## src/rtl/pipeline_ctrl.sv

```systemverilog
// Pipeline hazard controller: load-use stall, multi-cycle multiply hold, branch squash.
// Macro PIPELINE_CTRL_MULT_STALL_EN enables the multi-cycle multiply (MULT state).
module pipeline_ctrl #(
    parameter int MULT_LAT = 4
) (
    input  logic        clk,
    input  logic        rst_n,
    input  logic [4:0]  id_regA,
    input  logic [4:0]  id_regB,
    input  logic        id_useA,
    input  logic        id_useB,
    input  logic        id_mult,
    input  logic        id_jump_or_branch,
    input  logic [4:0]  ex_write_reg,
    input  logic        ex_mem_read,
    output logic        lock_if,
    output logic        lock_id,
    output logic        lock_ex,
    output logic        bubble_ex,
    output logic        bubble_mem,
    output logic        squash_id,
    output logic [1:0]  state,
    output logic [15:0] stall_cycles
);
    typedef enum logic [1:0] {
        RUN     = 2'd0,
        MULT    = 2'd1,
        FLUSH   = 2'd2,
        ILLEGAL = 2'd3
    } state_t;

    state_t st;
    logic   hazard;
    logic   a_hit, b_hit;

    assign state = st;

    // Gated by rst_n so the combinational stall path stays quiet during reset.
    always_comb begin
        a_hit  = id_useA && (id_regA == ex_write_reg);
        b_hit  = id_useB && (id_regB == ex_write_reg);
        hazard = rst_n && (st == RUN) && ex_mem_read && (ex_write_reg != 5'd0) && (a_hit || b_hit);
    end

    always_comb begin
        lock_if    = 1'b0;
        lock_id    = 1'b0;
        lock_ex    = 1'b0;
        bubble_ex  = 1'b0;
        bubble_mem = 1'b0;
        squash_id  = 1'b0;
        case (st)
            RUN: begin
                lock_if   = hazard;
                lock_id   = hazard;
                bubble_ex = hazard;
            end
            MULT: begin
                lock_if    = 1'b1;
                lock_id    = 1'b1;
                lock_ex    = 1'b1;
                bubble_mem = 1'b1;
            end
            FLUSH:   squash_id = 1'b1;
            default: ;
        endcase
    end

`ifdef PIPELINE_CTRL_MULT_STALL_EN
    logic [4:0] cnt;

    // Counter loads MULT_LAT-2 so MULT lasts MULT_LAT-1 cycles after the RUN cycle.
    always_ff @(posedge clk or negedge rst_n) begin
        if (!rst_n) begin
            st  <= RUN;
            cnt <= 5'd0;
        end else begin
            case (st)
                RUN: begin
                    if (!hazard) begin
                        if (id_mult) begin
                            st  <= MULT;
                            cnt <= 5'(MULT_LAT - 2);
                        end else if (id_jump_or_branch) begin
                            st <= FLUSH;
                        end
                    end
                end
                MULT: begin
                    if (cnt == 5'd0) st <= RUN;
                    else             cnt <= cnt - 5'd1;
                end
                FLUSH:   st <= RUN;
                default: st <= RUN;
            endcase
        end
    end
`else
    logic unused_mult;
    assign unused_mult = id_mult ^ (MULT_LAT > 16);

    always_ff @(posedge clk or negedge rst_n) begin
        if (!rst_n) begin
            st <= RUN;
        end else begin
            case (st)
                RUN:     if (!hazard && id_jump_or_branch) st <= FLUSH;
                default: st <= RUN;
            endcase
        end
    end
`endif

    always_ff @(posedge clk or negedge rst_n) begin
        if (!rst_n)                                  stall_cycles <= 16'd0;
        else if (lock_if && stall_cycles != 16'hFFFF) stall_cycles <= stall_cycles + 16'd1;
    end
endmodule

```

## config.mk

```make
export PLATFORM = ihp-sg13g2
export DESIGN_NAME = pipeline_ctrl
export DESIGN_NICKNAME = d
export VERILOG_FILES = /design/src/rtl/pipeline_ctrl.sv
export SDC_FILE = /design/constraint.sdc
export NUM_CORES = 1
export LEC_CHECK = 0
export BUFFER_PORTS_ARGS = -buffer_cell sg13g2_buf_2
export CAP_MARGIN = 25
export CORE_UTILIZATION = 44
export CTS_CLUSTER_DIAMETER = 120
export DETAILED_ROUTE_END_ITERATION = 7
export HOLD_SLACK_MARGIN = 0.08
export PLACE_DENSITY = 0.73
export SETUP_SLACK_MARGIN = 0.15
export SLEW_MARGIN = 10
export SYNTH_ARGS = -nofsm -noshare
export SYNTH_HDL_FRONTEND = slang
export SYNTH_SLANG_ARGS = --single-unit
```

## constraint.sdc

```tcl
create_clock -name clk -period 1.3 [get_ports clk]
set_clock_uncertainty 0.1 [all_clocks]
set_input_delay 0.065 -clock clk [delete_from_list [all_inputs] [get_ports clk]]
set_output_delay 0.065 -clock clk [all_outputs]
set_load 0.005 [all_outputs]
```

After elaboration in Yosys (flattened, before gate mapping)
Index checks and enable logic that the tools add are counted.
W data, S select, Z words.
{ "op_classes": {"n_addsub": 1, "n_eq_ne": 6, "muxes": 6, "n_reduce_logical": 12} }
{ "op_table": {"columns": ["cell", "n"], "rows": [
  ["$add A16 B1 Y16 const B", 1],
  ["$ne A16 B16 Y1 const B", 1],
  ["$eq A5 B5 Y1", 2],
  ["$logic_and A1 B1 Y1", 8],
  ["$reduce_bool A5 Y1", 1],
  ["$mux W2", 2],
  ["$mux W1", 3],
  ["$eq A2 B1 Y1 const B", 1],
  ["$eq A2 B2 Y1 const B", 1],
  ["$logic_not A2 Y1", 1],
  ["$ne A2 B1 Y1 const B", 1],
  ["$pmux W1 S2", 1],
  ["$logic_not A1 Y1", 1],
  ["$logic_or A1 B1 Y1", 1]
]} }
{ "word_totals": {"ff_bits": 18, "inputBits": 22, "output_inout_bits": 24, "word_cells": 27} }

Logic depth before layout (Yosys ltp)
Gate-level depths: netlist (run 1).
{ "logic_depth": {"depth_word": 9, "mapped_depth": 7} }

Worst setup path before layout (run 1)
OpenSTA, ideal clock, no wires.
{ "synth_path": {"path_type": "flip-flop to flip-flop", "from": "register stall_cycles[4]", "to": "register stall_cycles[14]", "arrival_ns": 1.038, "t_required_ns": 1.078, "path_slack_ns": 0.040, "stages_incl_launch_ff": 6, "path_buffers": 0, "path_cell_list": "dfrbpq_1 > nand4_1 > nor4_1 > nand3_1 > nor2_2 > mux2_1"} }
{ "synth_between": {"elab_chain_len": 2, "elab_cells_between_ends": 3} }
{ "synth_lines": {"columns": ["element", "line", "rtl"], "rows": [
  ["start: declaration", "23", "output logic [15:0] stall_cycles"],
  ["start signal: assignment", "116", "else if (lock_if && stall_cycles != 16'hFFFF) stall_cycles <= stall_cycles + 16'd1;"],
  ["branches (longest 2 deep; another with $add A16 B1 Y16)", null, null]
]} }
Several ways; the timed one is not identified.
A chain may end at the register's enable or synchronous reset.

Final worst setup path (run 1)
{ "layout_path": {"from": "register stall_cycles[6]", "to": "register stall_cycles[14]"} }
The elaborated chain is that of the path after synthesis.

==> results of run 1 <==
per-layer routing:
layer   part of all wire (%)  track usage [%]  up-vias
Metal1                     -                -      556
Metal2                    60             18.9      504
Metal3                    37             8.67       25
Metal4                   3.5            0.200        0
Metal5                     0                0        -
Yosys cell counts:
| cell | count | area [um2] |
|---|---|---|
| nor2_1 | 2 | 14.5 |
| a22oi_1 | 1 | 10.8 |
| a21oi_2 | 1 | 14.5 |
| nor3_2 | 1 | 16.3 |
| and2_1 | 2 | 18.1 |
| a21oi_1 | 1 | 9.07 |
| a21o_1 | 1 | 12.7 |
| nand2_1 | 5 | 36.3 |
| buf_1 | 7 | 50.8 |
| xor2_1 | 17 | 247 |
| nand3b_1 | 2 | 25.4 |
| nand4_1 | 5 | 54.4 |
| nand3_1 | 5 | 45.4 |
| buf_4 | 2 | 29.0 |
| nor4_1 | 11 | 120 |
| xnor2_1 | 6 | 87.1 |
| dfrbpq_1 | 17 | 833 |
| and4_1 | 2 | 29.0 |
| buf_2 | 1 | 9.07 |
| nor2_2 | 1 | 10.9 |
| inv_1 | 7 | 38.1 |
| nand2b_1 | 2 | 18.1 |
| nor2b_1 | 1 | 9.07 |
| mux2_1 | 1 | 18.1 |
| tielo | 1 | 7.26 |
| nor3_1 | 8 | 72.6 |
worst max-delay path, cell delays in order, from the launching register on:
cell,delay [ns]
dfrbpq_2,0.20
nand4_1,0.13
buf_2,0.14
buf_8,0.09
nor4_2,0.17
nand3_1,0.15
nor2_2,0.08
mux2_1,0.16
final timing paths:
| check | from | to | slack [ns] | depth (start not counted) |
|---|---|---|---|---|
| max | stall_cycles[6]$_DFFE_PN0P_ | stall_cycles[14]$_DFFE_PN0P_ | -0.03 | 7 |
| min | stall_cycles[2]$_DFFE_PN0P_ | stall_cycles[2]$_DFFE_PN0P_ | 0.19 | 1 |
| max reg2reg | stall_cycles[6]$_DFFE_PN0P_ | stall_cycles[14]$_DFFE_PN0P_ | -0.03 | 7 |
| min reg2reg | stall_cycles[2]$_DFFE_PN0P_ | stall_cycles[2]$_DFFE_PN0P_ | 0.19 | 1 |
| max in group asynchronous | rst_n | stall_cycles[14]$_DFFE_PN0P_ | 0.76 | 2 |
| min in group asynchronous | rst_n | stall_cycles[0]$_DFFE_PN0P_ | 0.22 | 2 |
cells by family after synthesis:
family | Yosys count | share of synthesized area (%)
AND/OR/NAND/NOR | 47 | 25.6
XOR/XNOR | 23 | 18.2
flip-flops | 17 | 45.4
buffers and inverters | 17 | 6.92
AO/OA/AOI/OAI | 4 | 2.57
multiplexers | 1 | 0.988
other | 1 | 0.395
per-stage QoR:
stage | setup slack (ns) | hold WS (ns) | power [W]
finish | -0.0342 | 0.193 | 0.00109
global route | -0.0875 | 0.199 | 0.00113
CTS | 0.0741 | 0.132 | 0.00108
detailed placement | 0.00947 | 0.130 | 0.000871
global placement | 0.0767 | 0.114 | 0.000865
floorplan | 0.119 | 0.0516 | 0.000804
sequential cells by signal, indices dropped and copies added (netlist names):
name,flops
stall_cycles,16
state,1
cell type report:
type                    count  area (um2)  area share [%]
clock buffers               5        45.4            1.62
clock inverters             3        16.3           0.584
inverters                   7        38.1            1.36
multi-input cells          75        1010            36.2
flip-flops and latches     17         844            30.2
tie cells                   3        21.8           0.778
repair buffers             86         820            29.3
power groups by stage:
stage               combinational [W]  sequential [W]  clock [W]
global placement             0.000121        0.000745          0
CTS                          0.000134        0.000736   0.000213
detailed placement           0.000125        0.000746          0
floorplan                   0.0000558        0.000749          0
finish                       0.000145        0.000737   0.000209
global route                 0.000156        0.000737   0.000239
repair_timing:
action,CTS,global route
endpoints found under the hold margin,2,0
setup buffers,17,7
pin swaps,7,11
endpoints found under the setup margin,17,19
hold buffers,2,0
gates resized for setup,11,18
==> results.json, run 1 <==
{
  "power_frac_comb_pct": 13.3,
  "cp.arrival_ns": 1.31,
  "p_sw_w": 0.000208,
  "end_kind": "flip-flop",
  "vias": 1085,
  "initial_core_util_pct": 47.2,
  "path_clk_slew_ns": 0.06,
  "syn-cell-area_mm2": 0.00184,
  "fill_cells": 178,
  "powerDensity_mw_per_mm2": 390,
  "ir_drop_mv": 2.68,
  "outcome": "finished, violations left",
  "htreeDepth": 2,
  "worst_pin_slew_ns": 0.242,
  "final_cells": 196,
  "dp_cells": 162,
  "grt_pass1_vias": 1078,
  "io_buffers": 41,
  "routed_via_density": 5.54,
  "violations": "setup timing",
  "maxSlewHeadroom_pct": 90.4,
  "antenna_found_initial": 0,
  "switching_share_pct": 19.1,
  "finalCritPeriodShare_pct": 103,
  "ctsRootBufferMaster": "buf_2",
  "grt_max_degree": 9,
  "internal_power_w": 0.000883,
  "p_leak_nw": 87.4,
  "final_common_cell": "buf_2",
  "drt_pass1_iterations": 4,
  "pwr-share-seq_pct": 67.6,
  "crit_type": "reg -> reg",
  "finalWeightedCongestion": 0.517,
  "post_dp_cell_area_mm2": 0.00236,
  "remaining_drc_errors": 0,
  "drive_above_1_share_pct": 46.9,
  "utilization_pct": 71.9,
  "io_pins": 46,
  "min_path_type": "reg -> reg",
  "wl_metal3_mm": 1.79,
  "cts_sinks": 17,
  "drt-initial-drc-count": 56,
  "setup_tns_ns": -0.0416,
  "ys_types": 26,
  "drv_slew": 0,
  "synth_seq_cells": 17,
  "cts_tree": "built",
  "fmaxAchievable_mhz": 750,
  "wl_metal4_um": 171,
  "worstPathMaxFanout": 3,
  "clk_path_buf_depth": 2,
  "die_w_um": 99.6,
  "syn_avg_cell_area_um2": 16.7,
  "grt_overflow": 0,
  "worst_slack_ns": -0.0342,
  "period_minus_slack_ns": 1.33,
  "grt_pass1_wl_mm": 7.00,
  "coreArea_mm2": 0.00389,
  "areaGrowthSynthToFinish_pct": 52.4,
  "fin_area_mm2": 0.00280,
  "fanout_violations": 0,
  "die_h_um": 99.6,
  "rsz0062_at_grt": "yes",
  "finalHoldViolations": 0,
  "grt_use_total_pct": 6.61,
  "nWellTaps": 0,
  "diodes": 0,
  "routedLengthmetal2_mm": 2.91,
  "final_cell_mix": "buf_2, buf_1, xor2_1",
  "row_count": 16,
  "cts_buffers": 5,
  "pwr-share-clk_pct": 19.1,
  "nets": 217,
  "synthCells": 110,
  "detail_route.wl_per_cell_um": 24.9,
  "seq_area_frac_synth_pct": 45.4,
  "required_ns": 1.28,
  "hpwl_mm": 3.37,
  "start_kind": "flip-flop",
  "clk_latency_ns": 0.19,
  "yosys_warnings": 1,
  "antenna_left": 0,
  "setup_violations": 2,
  "maxCapViolCount": 0,
  "die-area_mm2": 0.00992,
  "wl_mm": 4.87
}
Power figures use the tool's default switching activity.
==> run 2, diff against run 1 <==
--- a/config.mk
+++ b/config.mk
@@ -7,11 +7,11 @@
 export LEC_CHECK = 0
 export BUFFER_PORTS_ARGS = -buffer_cell sg13g2_buf_2
 export CAP_MARGIN = 25
-export CORE_UTILIZATION = 44
+export CORE_UTILIZATION = 45
 export CTS_CLUSTER_DIAMETER = 120
 export DETAILED_ROUTE_END_ITERATION = 7
 export HOLD_SLACK_MARGIN = 0.08
-export PLACE_DENSITY = 0.73
+export PLACE_DENSITY = 0.72
 export SETUP_SLACK_MARGIN = 0.15
 export SLEW_MARGIN = 10
 export SYNTH_ARGS = -nofsm -noshare
==> constraint.sdc (replaced) <==
create_clock -name clk -period 1.54 [get_ports clk]
set_clock_uncertainty 0.1 [all_clocks]
set_input_delay 0.077 -clock clk [delete_from_list [all_inputs] [get_ports clk]]
set_output_delay 0.077 -clock clk [all_outputs]
set_load 0.005 [all_outputs]
==> run 2 against run 1 <==
Against the previous run: the run now ends clean; core utilization is 10 points lower; setup slack better by 0.24 ns; hold slack lost 0.079 ns; via count down 14%; flip-flop and latch count unchanged; largest cell class unchanged; largest power group unchanged.
==> results.json, run 2 (synthesized netlist as in run 1, its figures left out) <==
{
  "nets": 187,
  "multi_input_area_um2": 885,
  "cts_sinks": 17,
  "grt_pass1_vias": 936,
  "r2r_end": "stall_cycles[6]$_DFFE_PN0P_",
  "fmaxAchievable_mhz": 750,
  "dp_cells": 150,
  "finalWeightedCongestion": 0.575,
  "vias": 931,
  "ctsRootBufferMaster": "buf_2",
  "fin_area_mm2": 0.00236,
  "path_common_cell": "nor4_1",
  "grt_pass1_wl_mm": 6.08,
  "drv_slew": 0,
  "regMostFlops": "stall_cycles",
  "hold_ws_ns": 0.114,
  "outcome": "completed",
  "start_kind": "flip-flop",
  "setup_violations": 0,
  "drt_pass1_iterations": 4,
  "final_common_cell": "buf_2",
  "routed_via_density": 5.61,
  "p_leak_nw": 103,
  "end_kind": "flip-flop",
  "path_clk_slew_ns": 0.06,
  "final_cell_mix": "buf_2, xor2_1, dfrbpq_1",
  "setup_tns_ns": 0,
  "required_ns": 1.51,
  "crit_cells": 6,
  "finalCritPeriodShare_pct": 86.6,
  "min_path_type": "in -> reg",
  "period_minus_slack_ns": 1.33,
  "row_count": 16,
  "path_buf_inv": 1,
  "grt_max_degree": 9,
  "crit_start": "stall_cycles[2]$_DFFE_PN0P_",
  "antenna_found_initial": 0,
  "areaGrowthSynthToFinish_pct": 28.5,
  "clk_path_buf_depth": 2,
  "finalHoldViolations": 0,
  "htreeDepth": 2,
  "die_h_um": 98.9,
  "r2r-start": "stall_cycles[2]$_DFFE_PN0P_",
  "routedLengthmetal2_mm": 2.15,
  "largest_register_ffs": 16,
  "fill_cells": 211,
  "io_pins": 46,
  "final_cells": 166,
  "hp-start": "rst_n",
  "powerDensity_mw_per_mm2": 378,
  "crit_type": "reg -> reg",
  "die-area_mm2": 0.00978,
  "detail_route.wl_per_cell_um": 23.6,
  "grt_overflow": 0,
  "die_w_um": 98.9,
  "fin_total_pwr_w": 0.000891,
  "cp_top_family": "simple AND/OR/NAND/NOR gates",
  "diodes": 0,
  "ff_latch_area_um2": 833,
  "wl_metal4_um": 131,
  "remaining_drc_errors": 0,
  "drt-initial-drc-count": 103,
  "cts_tree": "built",
  "cp.arrival_ns": 1.30,
  "crit_path_top_delay_cell": "nand4_1",
  "r2r_setup_slack_ns": 0.21,
  "maxCapViolCount": 0,
  "antenna_left": 0,
  "nWellTaps": 0,
  "drive_above_1_share_pct": 32.5,
  "clk_latency_ns": 0.19,
  "path_cells": "nand4_1, nor4_1, nand2b_2, buf_2, nor4_1, xor2_1",
  "initial_core_util_pct": 47.9,
  "worst_path_largest_cell_delay_ns": 0.25,
  "io_buffers": 41,
  "wl_mm": 3.93,
  "endpoint": "stall_cycles[6]$_DFFE_PN0P_",
  "grt_use_total_pct": 6.00,
  "cts_buffers": 5,
  "rsz0062_at_grt": "yes",
  "wl_metal3_mm": 1.64,
  "reg2reg_depth": 6,
  "post_dp_cell_area_mm2": 0.00219,
  "ir_drop_mv": 1.87,
  "worst_pin_slew_ns": 0.241,
  "coreArea_mm2": 0.00383,
  "hpwl_mm": 3.14,
  "maxSlewHeadroom_pct": 90.4,
  "fanout_violations": 0,
  "worstPathMaxFanout": 6
}
==> run 2: worst min-delay path by stage <==
stage,end,slack [ns],cells after the start
floorplan,state[1]$_DFFE_PN0P_,0.06,2
global placement,state[1]$_DFFE_PN0P_,0.13,3
detailed placement,state[1]$_DFFE_PN0P_,0.13,3
CTS,stall_cycles[13]$_DFFE_PN0P_,0.11,5
global route,stall_cycles[13]$_DFFE_PN0P_,0.13,5
finish,stall_cycles[13]$_DFFE_PN0P_,0.11,5
==> run 2: per-stage QoR <==
step / setup slack, ns / util, %
floorplan: 0.280 / -
global placement: 0.199 / 57.1
detailed placement: 0.126 / 57.1
CTS: 0.160 / 60.3
global route: 0.0915 / 61.6
finish: 0.207 / 61.6
==> run 2: layer usage <==
metal   part of all wire, %  global-route usage [%]
Metal3                   42                    9.05
Metal2                   55                    15.7
Metal4                  3.3                   0.103
Metal5                    0                       0
==> run 2: what timing repair did <==
action,4_1_cts,5_1_grt
hold buffers,3,0
endpoints found under the setup margin,4,9
endpoints found under the hold margin,5,0
setup buffers,1,4
gates resized for setup,0,3
pin swaps,1,3
==> run 2: worst min-delay path, stage by stage <==
cell	delay, ns
buf_2	0.07
nand3b_1	0.05
a21oi_2	0.06
nand3b_1	0.05
a21oi_1	0.06
==> run 2: layout make-up <==
class	instances	area share, %
clock buffers	5	1.92
flip-flops and latches	17	35.3
tie cells	3	0.923
repair buffers	56	22.0
clock inverters	3	0.692
multi-input cells	75	37.5
inverters	7	1.62
==> run 2: power by group <==
part	internal (W)	switching (W)	total, W
Combinational	0.0000536	0.0000425	0.0000961
Clock	0.0000702	0.000100	0.000170
Sequential	0.000607	0.0000170	0.000624
==> run 3, diff against run 2 <==
--- a/config.mk
+++ b/config.mk
@@ -7,6 +7,7 @@
 export LEC_CHECK = 0
 export BUFFER_PORTS_ARGS = -buffer_cell sg13g2_buf_2
 export CAP_MARGIN = 25
+export CORE_MARGIN = 25
 export CORE_UTILIZATION = 45
 export CTS_CLUSTER_DIAMETER = 120
 export DETAILED_ROUTE_END_ITERATION = 7
==> run 3 against run 2 <==
Against the previous run: sequential power hardly changed; design area decreased by 0.23%; combinational power is essentially flat; register-to-register slack lost 0.07 ns; hold slack lost 0.013 ns; core utilization decreased by 0.14 points; via count fell by 0.75%; flip-flop and latch count is the same; setup slack worse by 0.068 ns.
==> results.json, run 3 (synthesized netlist as in run 1, its figures left out) <==
{
  "outcome": "completed",
  "cts_buffers": 5,
  "setup_violations": 0,
  "clk_latency_ns": 0.19,
  "fill_cells": 216,
  "detail_route.wl_per_cell_um": 26.3,
  "grt_max_degree": 9,
  "final_cell_mix": "buf_2, xor2_1, dfrbpq_1",
  "path_buf_inv": 2,
  "p_leak_nw": 102,
  "finalHoldViolations": 0,
  "cts_tree": "built",
  "grt_overflow": 0,
  "die_h_um": 114,
  "maxSlewHeadroom_pct": 90.7,
  "path_cells": "nand4_1, buf_2, buf_2, nor4_1, nand3_1, nor2_2, mux2_1",
  "regMostFlops": "stall_cycles",
  "dp_cells": 150,
  "vias": 924,
  "nets": 189,
  "final_cells": 168,
  "end_kind": "flip-flop",
  "drt_pass1_iterations": 4,
  "routed_via_density": 5.50,
  "cp.arrival_ns": 1.38,
  "grt_pass1_wl_mm": 6.58,
  "areaGrowthSynthToFinish_pct": 28.2,
  "fmaxAchievable_mhz": 714,
  "hpwl_mm": 3.57,
  "ctsRootBufferMaster": "buf_2",
  "finalCritPeriodShare_pct": 90.9,
  "drt-initial-drc-count": 68,
  "drive_above_1_share_pct": 33.3,
  "drv_slew": 0,
  "remaining_drc_errors": 0,
  "cp_top_family": "simple AND/OR/NAND/NOR gates",
  "setup_tns_ns": 0,
  "min_path_type": "in -> reg",
  "wl_mm": 4.42,
  "io_pins": 46,
  "powerDensity_mw_per_mm2": 380,
  "htreeDepth": 2,
  "ir_drop_mv": 2.83,
  "clk_path_buf_depth": 2,
  "crit_type": "reg -> reg",
  "crit_path_top_delay_cell": "nor4_1",
  "antenna_found_initial": 0,
  "finalWeightedCongestion": 0.546,
  "start_kind": "flip-flop",
  "fanout_violations": 0,
  "required_ns": 1.52,
  "io_buffers": 41,
  "final_common_cell": "buf_2",
  "grt_pass1_vias": 922,
  "antenna_left": 0,
  "row_count": 16,
  "coreArea_mm2": 0.00383,
  "rsz0062_at_grt": "yes",
  "maxCapViolCount": 0,
  "cts_sinks": 17,
  "period_minus_slack_ns": 1.40,
  "initial_core_util_pct": 47.9,
  "diodes": 0,
  "worst_path_largest_cell_delay_ns": 0.24,
  "worstPathMaxFanout": 5,
  "worst_pin_slew_ns": 0.233,
  "grt_use_total_pct": 4.94,
  "die_w_um": 114,
  "path_common_cell": "buf_2",
  "largest_register_ffs": 16,
  "path_clk_slew_ns": 0.06,
  "die-area_mm2": 0.0130,
  "nWellTaps": 0
}
==> run 3: stage by stage <==
step / cell area, um2 / utilization [%] / power, W / hold slack [ns] / worst slack (ns)
after CTS: 2290 / 59.7 / 0.000900 / 0.0896 / 0.150
after floorplan: 1850 / - / 0.000673 / 0.0636 / 0.280
after global placement: 2180 / 57.0 / 0.000723 / 0.129 / 0.201
final: 2350 / 61.4 / 0.000893 / 0.101 / 0.140
after global routing: 2350 / 61.4 / 0.000936 / 0.110 / 0.0502
after detailed placement: 2180 / 57.0 / 0.000726 / 0.133 / 0.112
==> run 3: final cells by class <==
cell class	count	area [um2]	share of cell area, %
Clock inverter	3	16.3	0.694
Sequential cell	17	836	35.5
Timing Repair Buffer	58	521	22.1
Clock buffer	5	45.4	1.93
Tie cell	3	21.8	0.925
Inverter	7	38.1	1.62
Multi-Input combinational cell	75	875	37.2
==> run 3: worst paths after layout <==
path	startpoint	endpoint	slack, ns	cells after the start
worst min register to register	state[1]$_DFFE_PN0P_	state[1]$_DFFE_PN0P_	0.20	1
min in group asynchronous	rst_n	stall_cycles[14]$_DFFE_PN0P_	0.19	2
worst min-delay path	ex_mem_read	stall_cycles[13]$_DFFE_PN0P_	0.10	5
worst max-delay path	stall_cycles[3]$_DFFE_PN0P_	stall_cycles[14]$_DFFE_PN0P_	0.14	7
max in group asynchronous	rst_n	stall_cycles[5]$_DFFE_PN0P_	0.90	2
worst max register to register	stall_cycles[3]$_DFFE_PN0P_	stall_cycles[14]$_DFFE_PN0P_	0.14	7
==> run 3: repair_timing <==
item,4_1_cts,5_1_grt
hold buffers,2,0
hold endpoints to repair,4,0
setup buffers,1,7
setup endpoints to repair,8,16
resized for setup,0,4
pin swaps,1,3
==> run 3: power breakdown <==
group          switching, W   total, W  internal [W]
sequential        0.0000171   0.000626      0.000609
clock              0.000101   0.000171     0.0000702
combinational     0.0000439  0.0000961     0.0000522
total              0.000162   0.000893      0.000731
==> run 3: worst register-to-register path: stages, from the launching register on <==
cell and delay (ns):
dfrbpq_1 0.23, nand4_1 0.13, buf_2 0.12, buf_2 0.09
nor4_1 0.24, nand3_1 0.16, nor2_2 0.07, mux2_1 0.16
==> run 3: per-layer routing <==
metal   wire [um]  GRT usage, %  part of all wire [%]  vias to the layer above
Metal1          -             -                     -                      500
Metal2       2480          13.1                    56                      407
Metal3       1870          7.30                    42                       17
Metal4         70             0                   1.6                        0
Metal5          0             0                     0                        -
